**src/rtl/bat_pkg.sv**
```systemverilog
// Shared types and constants for the BatAmateur microsequencer.
package bat_pkg;

    // Sequencer states
    typedef enum logic [2:0] {
        ST_FETCH_ADDR,
        ST_FETCH_IR,
        ST_DECODE,
        ST_EXEC1,
        ST_EXEC2,
        ST_HALT
    } state_e;

    // Decoded instruction classes; MOV/INC/HALT are carved out of the ALU space
    typedef enum logic [2:0] {
        CL_ALU,
        CL_MOV,
        CL_INC,
        CL_HALT,
        CL_JMP_DIR,
        CL_LS_DIR,
        CL_JMP_IND,
        CL_LS_IND
    } instr_class_e;

    // Top nibble that selects the ALU class (checked before the 2-bit classes)
    localparam logic [3:0] CLASS_ALU = 4'b0111;

    // 2-bit class codes in the top two instruction bits
    localparam logic [1:0] CLS_JMP_DIR = 2'b01;
    localparam logic [1:0] CLS_LS_DIR  = 2'b00;
    localparam logic [1:0] CLS_JMP_IND = 2'b11;
    localparam logic [1:0] CLS_LS_IND  = 2'b10;

    // Reserved ALU op codes; the decoder sign-extends them so they stay the
    // top codes of the op field whatever its width.
    localparam logic [4:0] OP_MOV  = 5'b11111;
    localparam logic [4:0] OP_INC  = 5'b11110;
    localparam logic [4:0] OP_HALT = 5'b11101;

    // Jump conditions on flag bit 0
    localparam logic [1:0] JC_ALWAYS = 2'b00;
    localparam logic [1:0] JC_IF_CLR = 2'b01;
    localparam logic [1:0] JC_IF_SET = 2'b10;
    localparam logic [1:0] JC_NEVER  = 2'b11;

    // Read/write encoding and the inactive levels of the RW-style strobes
    localparam logic RW_READ          = 1'b1;
    localparam logic RW_WRITE         = 1'b0;
    localparam logic PC_RW_IDLE       = RW_READ;
    localparam logic RAM_RW_IDLE      = RW_READ;
    localparam logic REGS_RW_IDLE_BIT = RW_READ;
    localparam logic MAR_EN_IDLE      = 1'b1;

    // Accumulator register indices
    localparam int REG_A = 0;
    localparam int REG_B = 1;

endpackage

```
**src/rtl/bat_instr_decode.sv**
```systemverilog
// Pure combinational instruction decoder: class, register fields and jump outcome.
module bat_instr_decode
    import bat_pkg::*;
#(
    parameter int  REG_SEL_W = 3,
    parameter int  ALU_OP_W  = 5,
    localparam int INSTR_W   = 4 + ALU_OP_W + 1 + 2 * REG_SEL_W
) (
    input  logic [INSTR_W-1:0]   instr,
    input  logic                 flag,
    output instr_class_e         cls,
    output logic [REG_SEL_W-1:0] r1,
    output logic [REG_SEL_W-1:0] r2,
    output logic [REG_SEL_W-1:0] dest,
    output logic [REG_SEL_W-1:0] regsel,
    output logic                 store,
    output logic                 jump_taken
);
    localparam int TOP = INSTR_W - 1;
    localparam logic [ALU_OP_W-1:0] MOV_CODE  = ALU_OP_W'($signed(OP_MOV));
    localparam logic [ALU_OP_W-1:0] INC_CODE  = ALU_OP_W'($signed(OP_INC));
    localparam logic [ALU_OP_W-1:0] HALT_CODE = ALU_OP_W'($signed(OP_HALT));

    logic [ALU_OP_W-1:0] op;
    logic [1:0]          cond;

    // Field extraction, condition evaluation and priority class decode
    always_comb begin
        op     = instr[TOP-4 -: ALU_OP_W];
        cond   = instr[TOP-2 -: 2];
        r1     = instr[2*REG_SEL_W-1 -: REG_SEL_W];
        r2     = instr[REG_SEL_W-1:0];
        dest   = instr[2*REG_SEL_W] ? REG_SEL_W'(REG_A) : REG_SEL_W'(REG_B);
        regsel = instr[TOP-3] ? REG_SEL_W'(REG_B) : REG_SEL_W'(REG_A);
        store  = instr[TOP-2];

        case (cond)
            JC_ALWAYS: jump_taken = 1'b1;
            JC_IF_CLR: jump_taken = ~flag;
            JC_IF_SET: jump_taken = flag;
            default:   jump_taken = 1'b0;
        endcase

        if (instr[TOP -: 4] == CLASS_ALU) begin
            if (op == MOV_CODE)       cls = CL_MOV;
            else if (op == INC_CODE)  cls = CL_INC;
            else if (op == HALT_CODE) cls = CL_HALT;
            else                      cls = CL_ALU;
        end else begin
            case (instr[TOP -: 2])
                CLS_JMP_DIR: cls = CL_JMP_DIR;
                CLS_LS_DIR:  cls = CL_LS_DIR;
                CLS_JMP_IND: cls = CL_JMP_IND;
                default:     cls = CL_LS_IND;
            endcase
        end
    end

endmodule

```
**src/rtl/bat_microsequencer.sv**
```systemverilog
// BatAmateur bus-CPU control unit: fetch/decode/execute sequencer with
// memory wait states, HALT and status outputs.
module bat_microsequencer
    import bat_pkg::*;
#(
    parameter int  REG_SEL_W = 3,
    parameter int  ALU_OP_W  = 5,
    parameter int  FLAG_W    = 8,
    localparam int NUM_REGS  = 2 ** REG_SEL_W,
    localparam int INSTR_W   = 4 + ALU_OP_W + 1 + 2 * REG_SEL_W
) (
    input  logic                CLK,
    input  logic                RST,
    input  logic [INSTR_W-1:0]  INSTR,
    input  logic [FLAG_W-1:0]   ALU_REG,
    input  logic                MEM_READY,
    output logic                PC_INC,
    output logic                PC_RW,
    output logic                PC_EN,
    output logic                MAR_LOAD,
    output logic                MAR_EN,
    output logic                RAM_RW,
    output logic                RAM_EN,
    output logic                IR_LOAD,
    output logic                IR_EN,
    output logic [NUM_REGS-1:0] REGS_INC,
    output logic [NUM_REGS-1:0] REGS_RW,
    output logic [NUM_REGS-1:0] REGS_EN,
    output logic                ALU_EN,
    output logic [ALU_OP_W-1:0] ALU_OP,
    output logic                HALTED,
    output logic                INSTR_DONE
);
    localparam logic [NUM_REGS-1:0] REGS_RW_IDLE = {NUM_REGS{REGS_RW_IDLE_BIT}};

    state_e               state_q, state_d;
    instr_class_e         cls;
    logic [REG_SEL_W-1:0] r1, r2, dest, regsel;
    logic                 store, jump_taken;
    logic                 xfer;
    logic                 unused_flags;

    // Only flag bit 0 steers the sequencer; the rest belongs to the ALU
    assign unused_flags = ^ALU_REG;

    bat_instr_decode #(
        .REG_SEL_W(REG_SEL_W),
        .ALU_OP_W (ALU_OP_W)
    ) u_dec (
        .instr     (INSTR),
        .flag      (ALU_REG[0]),
        .cls       (cls),
        .r1        (r1),
        .r2        (r2),
        .dest      (dest),
        .regsel    (regsel),
        .store     (store),
        .jump_taken(jump_taken)
    );

    // State register; the synchronous reset is folded into state_d
    always_ff @(posedge CLK) begin
        state_q <= state_d;
    end

    // Next state: RAM-accessing states hold until MEM_READY
    always_comb begin
        state_d = state_q;
        if (!RST) begin
            state_d = ST_FETCH_ADDR;
        end else begin
            case (state_q)
                ST_FETCH_ADDR: state_d = ST_FETCH_IR;
                ST_FETCH_IR:   if (MEM_READY) state_d = ST_DECODE;
                ST_DECODE: begin
                    case (cls)
                        CL_MOV, CL_INC, CL_JMP_DIR: state_d = ST_FETCH_ADDR;
                        CL_HALT:                    state_d = ST_HALT;
                        default:                    state_d = ST_EXEC1;
                    endcase
                end
                ST_EXEC1: begin
                    case (cls)
                        CL_ALU:     state_d = ST_EXEC2;
                        CL_LS_IND:  if (MEM_READY) state_d = ST_EXEC2;
                        CL_LS_DIR:  if (MEM_READY) state_d = ST_FETCH_ADDR;
                        CL_JMP_IND: if (MEM_READY || !jump_taken) state_d = ST_FETCH_ADDR;
                        default:    state_d = ST_FETCH_ADDR;
                    endcase
                end
                ST_EXEC2: begin
                    if (cls != CL_LS_IND || MEM_READY) state_d = ST_FETCH_ADDR;
                end
                ST_HALT:  state_d = ST_HALT;
                default:  state_d = ST_FETCH_ADDR;
            endcase
        end
    end

    // Control strobes: inactive defaults, per-state decode, shared RAM transfer
    always_comb begin
        PC_INC     = 1'b0;
        PC_RW      = PC_RW_IDLE;
        PC_EN      = 1'b0;
        MAR_LOAD   = 1'b0;
        MAR_EN     = MAR_EN_IDLE;
        RAM_RW     = RAM_RW_IDLE;
        RAM_EN     = 1'b0;
        IR_LOAD    = 1'b0;
        IR_EN      = 1'b0;
        REGS_INC   = '0;
        REGS_RW    = REGS_RW_IDLE;
        REGS_EN    = '0;
        ALU_EN     = 1'b0;
        ALU_OP     = '0;
        HALTED     = 1'b0;
        INSTR_DONE = 1'b0;
        xfer       = 1'b0;
        if (RST) begin
            case (state_q)
                ST_FETCH_ADDR: begin
                    PC_EN    = 1'b1;
                    MAR_LOAD = 1'b1;
                end
                ST_FETCH_IR: begin
                    RAM_EN  = 1'b1;
                    IR_LOAD = MEM_READY;
                    PC_INC  = MEM_READY;
                end
                ST_DECODE: begin
                    case (cls)
                        CL_MOV: begin
                            REGS_EN[r2] = 1'b1;
                            REGS_EN[r1] = 1'b1;
                            REGS_RW[r1] = RW_WRITE;
                            INSTR_DONE  = 1'b1;
                        end
                        CL_INC: begin
                            REGS_INC[r1] = 1'b1;
                            INSTR_DONE   = 1'b1;
                        end
                        CL_HALT: INSTR_DONE = 1'b1;
                        CL_ALU: begin
                            // Operand 1 already in A needs no move
                            if (r1 != REG_SEL_W'(REG_A)) begin
                                REGS_EN[r1]    = 1'b1;
                                REGS_EN[REG_A] = 1'b1;
                                REGS_RW[REG_A] = RW_WRITE;
                            end
                        end
                        CL_JMP_DIR: begin
                            // Untaken: PC was already advanced by the fetch
                            if (jump_taken) begin
                                IR_EN = 1'b1;
                                PC_EN = 1'b1;
                                PC_RW = RW_WRITE;
                            end
                            INSTR_DONE = 1'b1;
                        end
                        default: begin
                            IR_EN    = 1'b1;
                            MAR_LOAD = 1'b1;
                        end
                    endcase
                end
                ST_EXEC1: begin
                    case (cls)
                        CL_ALU: begin
                            if (r2 != REG_SEL_W'(REG_B)) begin
                                REGS_EN[r2]    = 1'b1;
                                REGS_EN[REG_B] = 1'b1;
                                REGS_RW[REG_B] = RW_WRITE;
                            end
                        end
                        CL_LS_DIR: xfer = 1'b1;
                        CL_JMP_IND: begin
                            if (jump_taken) begin
                                RAM_EN     = 1'b1;
                                PC_RW      = RW_WRITE;
                                PC_EN      = MEM_READY;
                                INSTR_DONE = MEM_READY;
                            end else begin
                                INSTR_DONE = 1'b1;
                            end
                        end
                        CL_LS_IND: begin
                            // Pointer word from RAM replaces the MAR contents
                            RAM_EN   = 1'b1;
                            MAR_LOAD = MEM_READY;
                        end
                        default: ;
                    endcase
                end
                ST_EXEC2: begin
                    if (cls == CL_LS_IND) begin
                        xfer = 1'b1;
                    end else begin
                        ALU_EN        = 1'b1;
                        ALU_OP        = INSTR[INSTR_W-5 -: ALU_OP_W];
                        REGS_EN[dest] = 1'b1;
                        REGS_RW[dest] = RW_WRITE;
                        INSTR_DONE    = 1'b1;
                    end
                end
                ST_HALT: HALTED = 1'b1;
                default: ;
            endcase

            // RAM<->accumulator transfer: a storing register drives the bus for
            // the whole wait; a loading register is written only when data lands.
            if (xfer) begin
                RAM_EN = 1'b1;
                if (store) begin
                    RAM_RW          = RW_WRITE;
                    REGS_EN[regsel] = 1'b1;
                end else begin
                    REGS_EN[regsel] = MEM_READY;
                    REGS_RW[regsel] = MEM_READY ? RW_WRITE : RW_READ;
                end
                INSTR_DONE = MEM_READY;
            end
        end
    end

endmodule

```
**config.mk**
```make
export PLATFORM = ihp-sg13g2
export DESIGN_NAME = bat_microsequencer
export DESIGN_NICKNAME = d
export VERILOG_FILES = /design/src/rtl/bat_pkg.sv /design/src/rtl/bat_instr_decode.sv /design/src/rtl/bat_microsequencer.sv
export SDC_FILE = /design/constraint.sdc
export NUM_CORES = 1
export LEC_CHECK = 0
export ABC_AREA = 1
export BUFFER_PORTS_ARGS = -buffer_cell sg13g2_buf_2
export CORE_MARGIN = 22
export CORE_UTILIZATION = 48
export DETAILED_ROUTE_END_ITERATION = 8
export PLACE_DENSITY = 0.82
export SETUP_SLACK_MARGIN = 0.05
export SLEW_MARGIN = 20
export SYNTH_ARGS = -nofsm -noshare
export SYNTH_HDL_FRONTEND = slang
export SYNTH_SLANG_ARGS = --single-unit
```
**constraint.sdc**
```tcl
create_clock -name CLK -period 1.8 [get_ports CLK]
set_input_delay 0.27 -clock CLK [delete_from_list [all_inputs] [get_ports CLK]]
set_output_delay 0.27 -clock CLK [all_outputs]
set_load 0.02 [all_outputs]
```
; ---- After elaboration in Yosys (flattened, before gate mapping)
; Index checks and enable logic that the tools add are counted.
[word_totals]
ff_bits = 3
latchBits = 0
ram_bits = 0
rom_bits = 0
input_bits = 27
output_inout_bits = 41
wordCells = 158
memories = 0
[classes]
n_addsub = 0
multipliers = 0
n_div = 0
n_lt_le_gt_ge = 8
eq_ne = 27
shifts = 0
mux = 100
bitwise = 5
n_reduce_logical = 17
[ops]
columns = cell, count
row1 = $mux 8, 15
row2 = $mux 1, 46
row3 = $mux 3, 8
row4 = $pmux 8 s3, 1
row5 = $eq 3x3->1 const B, 6
row6 = $pmux 3 s6, 1
row7 = $bwmux 8, 2
row8 = $lt 3x4->1 const B, 4
row9 = $not 8->8, 2
row10 = $or 8x8->8, 2
row11 = $pmux 8 s2, 1
row12 = $eq 5x5->1 const B, 3
row13 = $mux 5, 3
row14 = $pmux 1 s3, 5
row15 = $pmux 1 s2, 7
row16 = $demux 1 s3, 4
row17 = $eq 3x2->1 const B, 4
row18 = $ge 3x1->1 const B, 4
row19 = $ne 3x3->1 const B, 4
row20 = $pmux 3 s4, 1
row21 = $pmux 6 s2, 1
row22 = $reduce_or 4->1, 2
row23 = $mux 7, 1
row24 = $eq 3x1->1 const B, 2
row25 = other kinds (19), 28

; ---- Longest topological paths before layout
; Gate-level depths: netlist of run 1.
[logic_depth]
word_depth = 13
ltp_mapped = 14
depth_no_buf = 14

; ---- Modules after synthesis
; A second synthesis of run 1 with hierarchy kept.
[unflattened]
hier_cells = 305
area_unflattened_um2 = 2607.3
[by_module_without_submodules]
columns = mod, n_inst, cells_each, area_per_inst_um2
row1 = bat_microsequencer, 1, 277, 2373.2
row2 = bat_instr_decode, 1, 28, 234.1

; ---- Worst setup path after synthesis of run 1
; OpenSTA, ideal clock, no wires.
[synth_path]
path_type = input port to output port
startpoint = input INSTR[15]
endpoint = output REGS_EN[1]
arrival_time_ns = 1.227
path_slack_ns = 0.303
path_stages = 14
path_cell_list = inv_4 > nand2_2 > nor2_1 > nand2_2 > nor2b_2 > nor2b_2 > nand2_2 > o21ai_1 > nand2_2 > nand3_1 > nand2_1 > nand2_1 > nand2_1 > nand2_1
[synth_via]
elab_chain_cells = 11
elab_cells_between_ends = 24
cone_classes = eq/ne: 6 / mux: 15 / bitwise: 1 / reduce/logical: 2
[synth_rtl]
columns = element, line
row1 = "start, declared", bat_microsequencer.sv:14  ; input logic [INSTR_W-1:0] INSTR,
row2 = "$eq 2x2->1, or another cell as far along", bat_instr_decode.sv:50  ; case (instr[TOP -: 2])
row3 = $pmux 2 s3, bat_instr_decode.sv:50
row4 = $mux 3 *, bat_instr_decode.sv:44  ; if (instr[TOP -: 4] == CLASS_ALU) begin
row5 = "$eq 3x1->1, or another cell as far along", bat_microsequencer.sv:131  ; case (cls)
row6 = "$pmux 8 s2, or another cell as far along", bat_microsequencer.sv:131
row7 = $pmux 8 s3, bat_microsequencer.sv:120  ; case (state_q)
row8 = $mux 8, bat_microsequencer.sv:119  ; if (RST) begin
row9 = $bwmux 8 or $or 8x8->8 (tied branches), --
row10 = $mux 8, bat_microsequencer.sv:213  ; if (store) begin
row11 = $mux 8 *, bat_microsequencer.sv:211  ; if (xfer) begin
row12 = $mux 8 *, bat_microsequencer.sv:119
row13 = "end, declared", bat_microsequencer.sv:28  ; output logic [NUM_REGS-1:0] REGS_EN,
; Every way passes the cells marked *; elsewhere a longest branch is shown, timed or not. The select of a mux whose other input is x is not followed.

; ---- Worst setup path after layout of run 1
; Same ends and word-level chain as after synthesis.

==> results of run 1 <==
==> timing repair <==
item                                    4_1_cts  5_1_grt
endpoints found under the setup margin        0       12
setup buffers                                 0        2
gates resized for setup                       0        5
hold buffers                                  0        0
==> area by class of cell <==
class | count | share of cell area [%]
multi-input combinational | 168 | 58.93
timing repair buffer | 66 | 23.51
inverter | 39 | 9.144
sequential | 3 | 5.951
tie | 4 | 1.161
clock buffer | 3 | 1.089
clock inverter | 1 | 0.2177
==> per-stage QoR <==
step	worst slack (ns)	util (%)	std cells	cell area, µm²
global route	0.04980	66.25	284	2500
CTS	0.1108	65.38	282	2468
detailed placement	0.1160	64.52	278	2435
global placement	0.1189	64.52	278	2435
finish	0.1549	66.25	284	2500
floorplan	0.3026	-	219	1900
==> worst max-delay path by stage <==
stage,from,end,slack (ns),cells after the start
floorplan,INSTR[15],REGS_EN[1],0.30,14
global placement,INSTR[15],REGS_EN[2],0.12,12
detailed placement,INSTR[15],REGS_EN[2],0.12,12
CTS,INSTR[15],REGS_EN[2],0.11,12
global route,INSTR[15],REGS_EN[1],0.05,16
finish,INSTR[15],REGS_EN[1],0.15,16
==> cell families after synthesis <==
logic type	count (synthesis)	synth area share [%]
DFF	3	7.826
AOI/OAI and AO/OA	40	19.81
and+or+nand+nor	127	57.10
other	1	0.3865
xor gates and xnor gates	1	0.7730
buffers and inverters	44	14.11
==> power by group <==
group          switching [µW]  internal [µW]  total [µW]
logic                     234            142         377
registers                25.6            130         156
clock network            21.8           34.1        56.0
==> cell usage in the layout, fill, tap and decap left out, types with 2 or more instances in the layout <==
master	synthesis	layout
sg13g2_nor2b_2	2	2
sg13g2_nand2_1	37	36
sg13g2_dfrbpq_1	3	2
sg13g2_buf_1	5	6
sg13g2_tiehi	1	4
sg13g2_nand2_2	5	6
sg13g2_buf_2	0	63
sg13g2_inv_1	36	37
sg13g2_o21ai_1	17	17
sg13g2_nand3_1	12	12
sg13g2_a21o_1	2	2
sg13g2_nor3_2	2	3
sg13g2_a21oi_1	20	20
sg13g2_nor2b_1	7	7
sg13g2_nor2_1	32	31
sg13g2_inv_4	3	3
sg13g2_nor3_1	18	17
sg13g2_nand2b_1	6	6
==> tightest hold or removal path: cells and delay by family, from the launching register on <==
kind | cells | cell delay, ns
DFF | 1 | 0.22
AOI/OAI and AO/OA | 2 | 0.14
==> routing by layer <==
metal   GRT usage, %  up-vias  routed length, µm
Metal1             -      825                  -
Metal2         17.48      648               2736
Metal3         11.37       34               2663
Metal4             0        0                142
Metal5             0        -                  0
==> results.txt, run 1 <==
- Setup total negative slack on the finished layout was measured at 0 ns.
- Share of the clock period used by the worst path after layout: 91.39%
* CTS tree: built
- The tree is rooted in a sg13g2_buf_2.
- Crit-path slowest cell: sg13g2_nand2_2
- Entering global routing, the biggest net connects 9 pins.
* Kind of end point of the critical path: output port
- Number of vias per cell: 5.306
- Residual antenna-violating net count after detailed routing: 0
* Final nets: 312
- For the worst-skew pair, the clock arrives at the later sink with an insertion delay of 0.14 ns.
* Peak VDD IR: 1.187 mV
- Critical path's top delay family: simple AND/OR/NAND/NOR gates
- The critical path goes through buf_2 -> inv_4 -> nand2_2 -> nor2_2 -> nand2_2 -> nor2b_2 -> nor2b_2 -> nand2_2 -> o21ai_1 -> nand2_2 -> nand3_1 -> nand2_1 -> nand2_1 -> nand2_1 -> nand2_1 -> buf_2.
* Final number of hold-violating endpoints: 0
- Along the worst hold path, the cell count comes to 2.
* Length of the first detailed-routing pass in iterations: 4
- Area Growth Syn to Fin: 33.14%
- The number of max-fanout violations in the final report is 0.
- Post-synthesis average cell area: 8.694 µm²
- Drc violations: 0
* Max-slew violation count: 0
- Height of the chip: 106.6 µm
- The first global-routing pass estimated 8748 µm of wire.
- Once the floorplan was initialized, standard cells occupied 49.76% of the core.
- Max-cap viol count: 0
- Minimum clock period after layout: 1.645 ns
* Routed Wire Length: 5542 µm
- Hold timing on the final database bottoms out at a slack of 0.3895 ns.
- Top Registers: state_q (3)
* Headroom to the max-slew limit: 91.41%
- Maximum clock frequency: 607.9 MHz
- Worst r2r path cells: 10
- Fill cells in the final layout number 245.
- In this run the register-to-register setup slack is 0.45 ns.
* Hold worst-path end: state_q[1]
* Leading register cell type out of synthesis: sg13g2_dfrbpq_1
* Start-to-end type of the worst setup path: in -> out
* Clock transition at the register clock pins on the worst setup and hold paths after CTS: 0.03 ns
* Share of final-layout standard cells stronger than drive strength 1: 27.82%
- Global-route usage over all layers: 7.009%
- Sink Count: 3
* Crit Reg-Reg Startpoint: state_q[0]
- Data arrives at the worst endpoint at 1.38 ns.
- In this run, CTS created clock tree buffers numbering 3.
* Die area: 11350 µm²
- Clock skew on the completed layout was measured at 0.0004452 ns.
- After synthesis the cells add up to 1878 µm².
* Total power: 588.4 µW
- The register with the most flip-flops in the layout has 3 of them.
- The number of buffers and inverters on the critical path is 3.
- Floorplan Core Area: 3774 µm²
- Largest reg by FF count: state_q
- Largest cells by area after synthesis: sg13g2_nand2_1, sg13g2_nor2_1, sg13g2_inv_1
- Power spread over the standard cell area amounts to 235.4 nW/µm².
- Yosys warnings: 1
- Cell leakage power: 0.08615 µW
- Clk buf depth: 2
* Global route total overflow: 0
- Final GP Congestion: 0.5944
- Synth unique cells: 25
* Cell count after synthesis: 216
* Number of flip-flops and latches in the synthesized netlist: 3
- Of all cell types, the one taking the most synthesized area is sg13g2_nand2_1.
* Total half-perimeter wirelength after legalization and detailed placement: 4890 µm
- Wirelength per Cell: 19.51 µm
- Top cell types by occurrence after synthesis: sg13g2_nand2_1, sg13g2_inv_1, sg13g2_nor2_1
- Worst Path Required: 1.53 ns
* Status: finished, final reports clean
- Initial detailed-routing violation count: 66
* Maximum fanout count along the critical path: 5
- Antenna violations before repair: 0
- Row generation in the floorplan step produced 16 rows.
* Area of combinational cells with multiple inputs: 1473 µm²
- 68 I/O pins were placed.
- Vias in the first global route: 1457
- In the post-synthesis netlist, the cell with the most instances is sg13g2_nand2_1.
- Beginning of the worst hold path: state_q[1]
* Type of the worst min-delay path: reg -> reg
- Tightest Pin Transition: 0.2154 ns
* Fraction of synthesized cell area taken by the top area cell type: 14.30%
- Across the whole layout, storage elements account for 148.8 µm².
* Count of input and output buffers: 59
* Sequential fraction of the synthesis area: 7.826%
- Inserted Diodes: 0
- CTS built an H-tree with a depth of 1.
- Setup violations remaining at the end of the flow were counted as 0.
* Die outline width: 106.6 µm
- Biggest cell delay along the critical path: 0.10 ns
* Endpoint of the lowest-slack register-to-register path: state_q[2]
- During tapcell insertion the tool placed 0 well taps.
- Setup repair after global routing left no endpoint under its margin.
* Vias post-DR: 1507
* Startpoint kind of the worst setup timing path: primary input
Note: power is estimated with default switching activity, not from simulation.
==> run 2: changes to the inputs <==
==> constraint.sdc (replaced) <==
create_clock -name CLK -period 1.6 [get_ports CLK]
set_input_delay 0.24 -clock CLK [delete_from_list [all_inputs] [get_ports CLK]]
set_output_delay 0.24 -clock CLK [all_outputs]
set_load 0.02 [all_outputs]
==> run 2 against run 1 <==
  * Non-clock buffer count rose by 13
  * Cell count rose by 4.6%
  * Clock power rose by 15%
  * Critical path depth fell by 4
  * Clock skew rose by 0.0036 ns
  * Clock-buffer cell count did not move
  * Die area did not move
  * First-iteration DRC count rose by 12%
  * Global-route usage rose by 0.24 points
  * Combinational power rose by 21%
  * Sequential share of layout area fell by 0.39 points
  * Via count rose by 8.3%
  * Largest power group unchanged
==> results.txt, run 2 (synthesis gave the netlist of run 1 again) <==
* Global-route wire length before repair: 9122 µm
* Top library cells by usage in the layout, fill and taps aside: sg13g2_buf_2, sg13g2_inv_1, sg13g2_nand2_1
- Setup violations remaining at the end of the flow were counted as 0.
- Final number of hold-violating endpoints: 0
- Summed over all nets, the half-perimeter wirelength after detailed placement is 5061 µm.
- Final GP Congestion: 0.5941
- The first detailed-routing pass ran for 4 iterations.
- Dividing the detail-routed via count by the number of cells gives 5.495.
* Number of flip-flops under the largest register name: 3
- STA puts the critical path data arrival time at 1.29 ns.
- Headroom to the max-slew limit: 91.42%
* Status: finished, final reports clean
- In this run the register-to-register setup slack is 0.28 ns.
- Compared with the post-synthesis result, the final layout area differs by 44.15%.
* Total power density per cell area: 259.2 nW/µm²
* Root Driver: sg13g2_buf_2
- Final nets: 325
- Worst r2r path cells: 9
- Most common cell type on the critical path: sg13g2_nand2_2
- CTS tree: built
- CTS buffer count: 3
- CTS Hold Bufs: 0
* Unrepaired setup endpoints after global routing: true
* Max-slew violation count: 0
- Global route total overflow: 0
- Initial detailed-routing violation count: 74
* Endpoint of the lowest-slack register-to-register path: state_q[0]
* Total number of H-tree levels: 1
- Hold Crit Depth: 2
- IR analysis of the VDD net gives a maximum drop of 4.262 mV.
- Initial Util: 49.76%
- After detailed routing, the average wire length per cell comes to 20.63 µm.
- Maximum clock skew at final layout: 0.004007 ns
- Die area: 11350 µm²
* Final total negative setup slack: 0 ns
- Crit-path slowest cell: sg13g2_buf_2
- Worst setup path endpoint: REGS_EN[3]
- Drc violations: 0
- The critical path starts at INSTR[15].
- Minimum clock period after layout: 1.530 ns
* Largest net degree at the start of global routing: 9
* Top Registers: state_q (3)
* Maximum clock frequency: 653.6 MHz
- Vias post-DR: 1632
* Biggest cell delay along the critical path: 0.13 ns
* Count of input and output buffers: 59
- Max-cap viol count: 0
- For this floorplan the total number of well-tap instances is 0.
* List of cells traversed by the critical path: buf_16 -> inv_8 -> nand2_2 -> nor2_2 -> nand2_2 -> nor2_1 -> nand2_1 -> buf_2 -> o21ai_1 -> nand2_2 -> a21oi_1 -> buf_2
- Counting flops per register, the top entry is state_q.
- In this run the standard cell core region covers 3774 µm².
- Crit Reg-Reg Startpoint: state_q[1]
- Overall power consumption after layout is estimated at 701.7 µW.
* Share of the clock period used by the worst path after layout: 95.62%
- Max-fanout violation count: 0
- The worst hold path belongs to the class reg -> reg.
- STA classifies the critical path endpoint as an output port.
- Cell leakage power: 0.07982 µW
- 68 I/O pins were placed.
- The floorplan step set the die height to 106.6 µm.
- Clock latency on the worst-skew pair: 0.14 ns
- Vias in the first global route: 1500
- Counting every sink on the clock net gives 3.
* Startpoint kind of the worst setup timing path: primary input
- Clock transition at the register clock pins on the worst setup and hold paths after CTS: 0.03 ns
- Along the worst path, the maximum fanout reaches 5.
- Summed over all layers, the routed wires come to 6127 µm.
- Final cell utilization of the core: 71.73%
* Global-route usage over all layers: 7.247%
* Share of final-layout standard cells stronger than drive strength 1: 30.98%
- Start-to-end type of the worst setup path: in -> out
- Inserted Diodes: 0
* Tightest Pin Transition: 0.2151 ns
* Worst Path Required: 1.36 ns
- The initialized floorplan defines 16 standard-cell rows.
- In this run the deepest clock path goes through 2 buffers.
* Residual antenna-violating net count after detailed routing: 0
- After filler insertion, the fill cell instance count of the layout stands at 217.
- Die outline width: 106.6 µm
- The number of antenna violations at the first check in global routing was 0.
- Commonest non-fill, non-tap cell in the layout: sg13g2_buf_2
==> run 2: repair_timing <==
item,CTS,global route
pin swaps,0,7
endpoints found under the setup margin,12,30
gates cloned,0,0
hold endpoints to repair,0,0
setup buffers,0,7
gates resized for setup,3,18
==> run 2: critical path: cells and delay by family <==
family | cells | cell delay, ns
and+or+nand+nor | 6 | 0.54
AOI/OAI and AO/OA | 2 | 0.18
buffers and inverters | 4 | 0.33
==> run 2: area by class of cell <==
cell class              count  area (µm²)  share of cell area (%)
repair buffers             79       736.6                   27.21
clock buffers               3       27.22                   1.005
tie cells                   4       29.03                   1.072
flip-flops and latches      3       150.6                   5.563
inverters                  39       237.7                   8.780
multi-input cells         168        1520                   56.17
clock inverters             1       5.443                  0.2011
==> run 2: how the worst min path moves through the flow <==
stage	to	from
after floorplan	state_q[1]	state_q[1]
after global placement	state_q[1]	state_q[1]
after detailed placement	state_q[1]	state_q[1]
after CTS	state_q[1]	state_q[1]
after global routing	state_q[1]	state_q[1]
final	state_q[1]	state_q[1]
==> run 2: routing by layer <==
metal   wire, µm  global-route usage (%)  vias up
Metal2      3012                   18.99      707
Metal1         -                       -      845
Metal4       382                       0        0
Metal3      2732                   11.08       80
Metal5         0                       0        -
==> run 2: through the flow <==
stage	cell area (µm²)	setup slack [ns]	std cells	hold slack [ns]
after floorplan	1900	0.1350	219	0.3799
after detailed placement	2495	0.03615	286	0.4207
after global routing	2707	-0.05669	297	0.4283
final	2707	0.07004	297	0.4077
after global placement	2495	0.03337	286	0.4135
after CTS	2538	0.02350	290	0.3958
==> run 2: where the power goes <==
group          switching, µW  internal [µW]
sequential              31.1            148
clock                   25.7           38.5
combinational            283            175
total                    339            362
==> run 3: changes to the inputs <==
--- a/config.mk
+++ b/config.mk
@@ -9,8 +9,10 @@
 export BUFFER_PORTS_ARGS = -buffer_cell sg13g2_buf_2
 export CORE_MARGIN = 22
 export CORE_UTILIZATION = 48
+export CTS_BUF_LIST = sg13g2_buf_4 sg13g2_buf_8 sg13g2_buf_16
 export DETAILED_ROUTE_END_ITERATION = 8
 export PLACE_DENSITY = 0.82
+export RECOVER_POWER = 50
 export SETUP_SLACK_MARGIN = 0.05
 export SLEW_MARGIN = 20
 export SYNTH_ARGS = -nofsm -noshare
==> run 3 against run 2 <==
  * Power increased by 7.7%
  * Clock power increased by 57%
  * Clock-buffer cell count stayed put
  * Cell count is 0.34% higher
  * Die area unchanged
  * Global-route usage stayed put
  * First-iteration DRC count unchanged
  * Non-clock buffer count grew 1
  * Combinational power up 5.0%
==> results.txt, run 3 (synthesis gave the netlist of run 1 again) <==
* Psw: 356.2 µW
- For this run, the total global-route usage over all layers was measured as 7.247%.
- Headroom to the max-slew limit: 89.92%
- Start-to-end type of the worst setup path: in -> out
* Global-route wire length before repair: 9129 µm
- The floorplan has 16 rows.
- Sink Count: 3
- Startpoint kind of the worst setup timing path: primary input
- Top Registers: state_q (3)
* List of cells traversed by the critical path: buf_16 -> inv_8 -> nand2_2 -> nor2_2 -> nand2_2 -> nor2_1 -> nand2_1 -> buf_2 -> o21ai_1 -> nand2_2 -> a21oi_1 -> buf_2
- TritonCTS built the clock tree.
- Metal3 Routed Length: 2861 µm
- Maximum clock frequency: 663.7 MHz
- Floorplan Core Area: 3774 µm²
- The later pin in the worst-skew pair is clocked with a latency of 0.16 ns.
* Minimum clock period after layout: 1.507 ns
- The number of failing hold endpoints at the final stage was 0.
* Number of top-level pins: 68
- Most common cell type on the critical path: sg13g2_nand2_2
- Share of the clock period used by the worst path after layout: 94.17%
- Combinational cells account for 63.6% of the total power.
* Wirelength per Cell: 21.06 µm
- The congestion estimate from routability-driven global placement came to 0.5941.
- In the final layout, the share of cells above drive strength 1 is 30.20%.
* Commonest non-fill, non-tap cell in the layout: sg13g2_buf_2
- Number of flip-flops under the largest register name: 3
- For the pin with the worst max-slew slack, the measured transition is 0.2526 ns.
- Share of power burned in the clock network: 13.4%
- Dividing the detail-routed via count by the number of cells gives 5.581.
* Final setup vio count: 0
* Final nets: 326
* Root Driver: sg13g2_buf_4
- Height of the chip: 106.6 µm
- The run finished with clean final reports.
- Residual antenna-violating net count after detailed routing: 0
- Max-slew violation count: 0
- For hold timing, the worst endpoint is state_q[2].
- The number of antenna violations at the first check in global routing was 0.
- In this design, the stage delay of the slowest critical-path cell is 0.13 ns.
- Adding up every negative setup slack in the final design gives 0 ns.
- Endpoint of the lowest-slack register-to-register path: state_q[2]
- Amount of wire on Metal4 after detailed routing: 344 µm
* Max-fanout violation count: 0
* Kind of end point of the critical path: output port
- For this block, the via count after detailed routing is 1663.
- Area Growth Syn to Fin: 45.22%
* Inserted Diodes: 0
- Global route total overflow: 0
* Register-to-register setup slack: 0.30 ns
* Sequential fraction of design power: 23.0%
- The first TritonRoute pass finished after 4 iterations.
- Net switching is 47.13% of the power.
- The min-delay analysis places its worst path in the category in -> reg.
* Critical path's top delay family: simple AND/OR/NAND/NOR gates
- Cell leakage power: 0.07902 µW
- Entering global routing, the biggest net connects 9 pins.
* Worst r2r path cells: 10
- Top library cells by usage in the layout, fill and taps aside: sg13g2_buf_2, sg13g2_inv_1, sg13g2_nand2_1
* Worst Path Required: 1.36 ns
* Length of routed wiring on Metal2: 3070 µm
* Hold Crit Depth: 4
* Maximum fanout count along the critical path: 5
* Drc violations: 0
- Initial Util: 49.76%
- Final cell utilization of the core: 72.26%
- Largest reg by FF count: state_q
* Die area: 11350 µm²
* Maximum clock skew at final layout: 0.001466 ns
- Summed over all layers, the routed wires come to 6276 µm.
* Crit-path slowest cell: sg13g2_buf_2
* Total power density per cell area: 277.1 nW/µm²
- Across the placement rows, the number of tap cells is 0.
- The critical path contains buffers and inverters numbering 4 combined.
- Clock transition at the register clock pins on the worst setup and hold paths after CTS: 0.03 ns
* Initial detailed-routing violation count: 74
* Unrepaired setup endpoints after global routing: true
- Clk buf depth: 2
- Internal power comes to 399.4 µW.
* Total half-perimeter wirelength after legalization and detailed placement: 5061 µm
- The count of buffers added on input and output ports is 59.
- The startpoint identified for the worst register-to-register timing path is state_q[0].
- The tool flagged a number of max-cap violations equal to 0.
- Vias in the first global route: 1500
- Beginning of the worst hold path: RST
- CTS buffer count: 3
- Peak VDD IR: 4.300 mV
- Pre-CTS setup slack: 0.03615 ns
* Endpoint arrival time on the critical path: 1.27 ns
* Worst Slack Setup Final: 0.09333 ns
- In this run the number of H-tree levels came out at 1.
- Die outline width: 106.6 µm
- Number of fill cells: 217
## run 3: power by group through the flow
stage	Clock [µW]	Combinational (µW)	Sequential, µW
3_3_place_gp	0	415	171
3_5_place_dp	0	424	171
5_1_grt	105	528	176
4_1_cts	98.9	435	174
2_1_floorplan	0	283	167
6_report	101	481	174
## run 3: area by class of cell
| type | instances | area [µm²] | share of cell area (%) |
|---|---|---|---|
| multi-input combinational | 168 | 1520 | 55.76 |
| timing repair buffer | 80 | 738.5 | 27.08 |
| inverter | 39 | 237.7 | 8.716 |
| sequential | 3 | 152.4 | 5.589 |
| clock buffer | 3 | 43.55 | 1.597 |
| tie | 4 | 29.03 | 1.065 |
| clock inverter | 1 | 5.443 | 0.1996 |
## run 3: through the flow
step / cells / total power (µW) / hold slack, ns / cell area, µm²
after floorplan: 219 / 449.9 / 0.3799 / 1900
after global placement: 286 / 586.5 / 0.4135 / 2495
after detailed placement: 286 / 595.1 / 0.4207 / 2495
after CTS: 290 / 707.8 / 0.3960 / 2562
after global routing: 298 / 808.5 / 0.4634 / 2727
final: 298 / 755.6 / 0.4361 / 2727
## run 3: how the worst max path moves through the flow
stage                           from          to  slack [ns]  cells past startpoint
after CTS                  INSTR[15]  REGS_EN[1]        0.05                     16
after detailed placement   INSTR[15]  REGS_EN[3]        0.04                     12
final                      INSTR[15]  REGS_EN[3]        0.09                     12
after global routing       INSTR[15]  REGS_RW[1]       -0.05                     14
after global placement     INSTR[15]  REGS_EN[2]        0.03                     12
after floorplan           state_q[1]  REGS_RW[1]        0.14                     11
## run 3: per-layer routing
metal   global-route usage (%)  share of wire, %
Metal5                       0                 0
Metal4                       0               5.5
Metal2                   19.08                49
Metal3                   11.01                46
## run 3: worst register-to-register path, stage delays in order, from the launching register on
cell	delay (ns)
sg13g2_dfrbpq_2	0.21
sg13g2_inv_2	0.05
sg13g2_nor3_2	0.15
sg13g2_nand3_1	0.17
sg13g2_nor2_1	0.15
sg13g2_or4_1	0.12
sg13g2_nand2_1	0.10
sg13g2_inv_1	0.07
sg13g2_nand2_1	0.08
sg13g2_nand2_1	0.05
sg13g2_a21oi_1	0.04
## run 3: what timing repair did
action	4_1_cts	5_1_grt
setup buffers	0	8
endpoints found under the setup margin	14	33
pin swaps	0	7
gates resized for setup	4	18
hold buffers	0	0
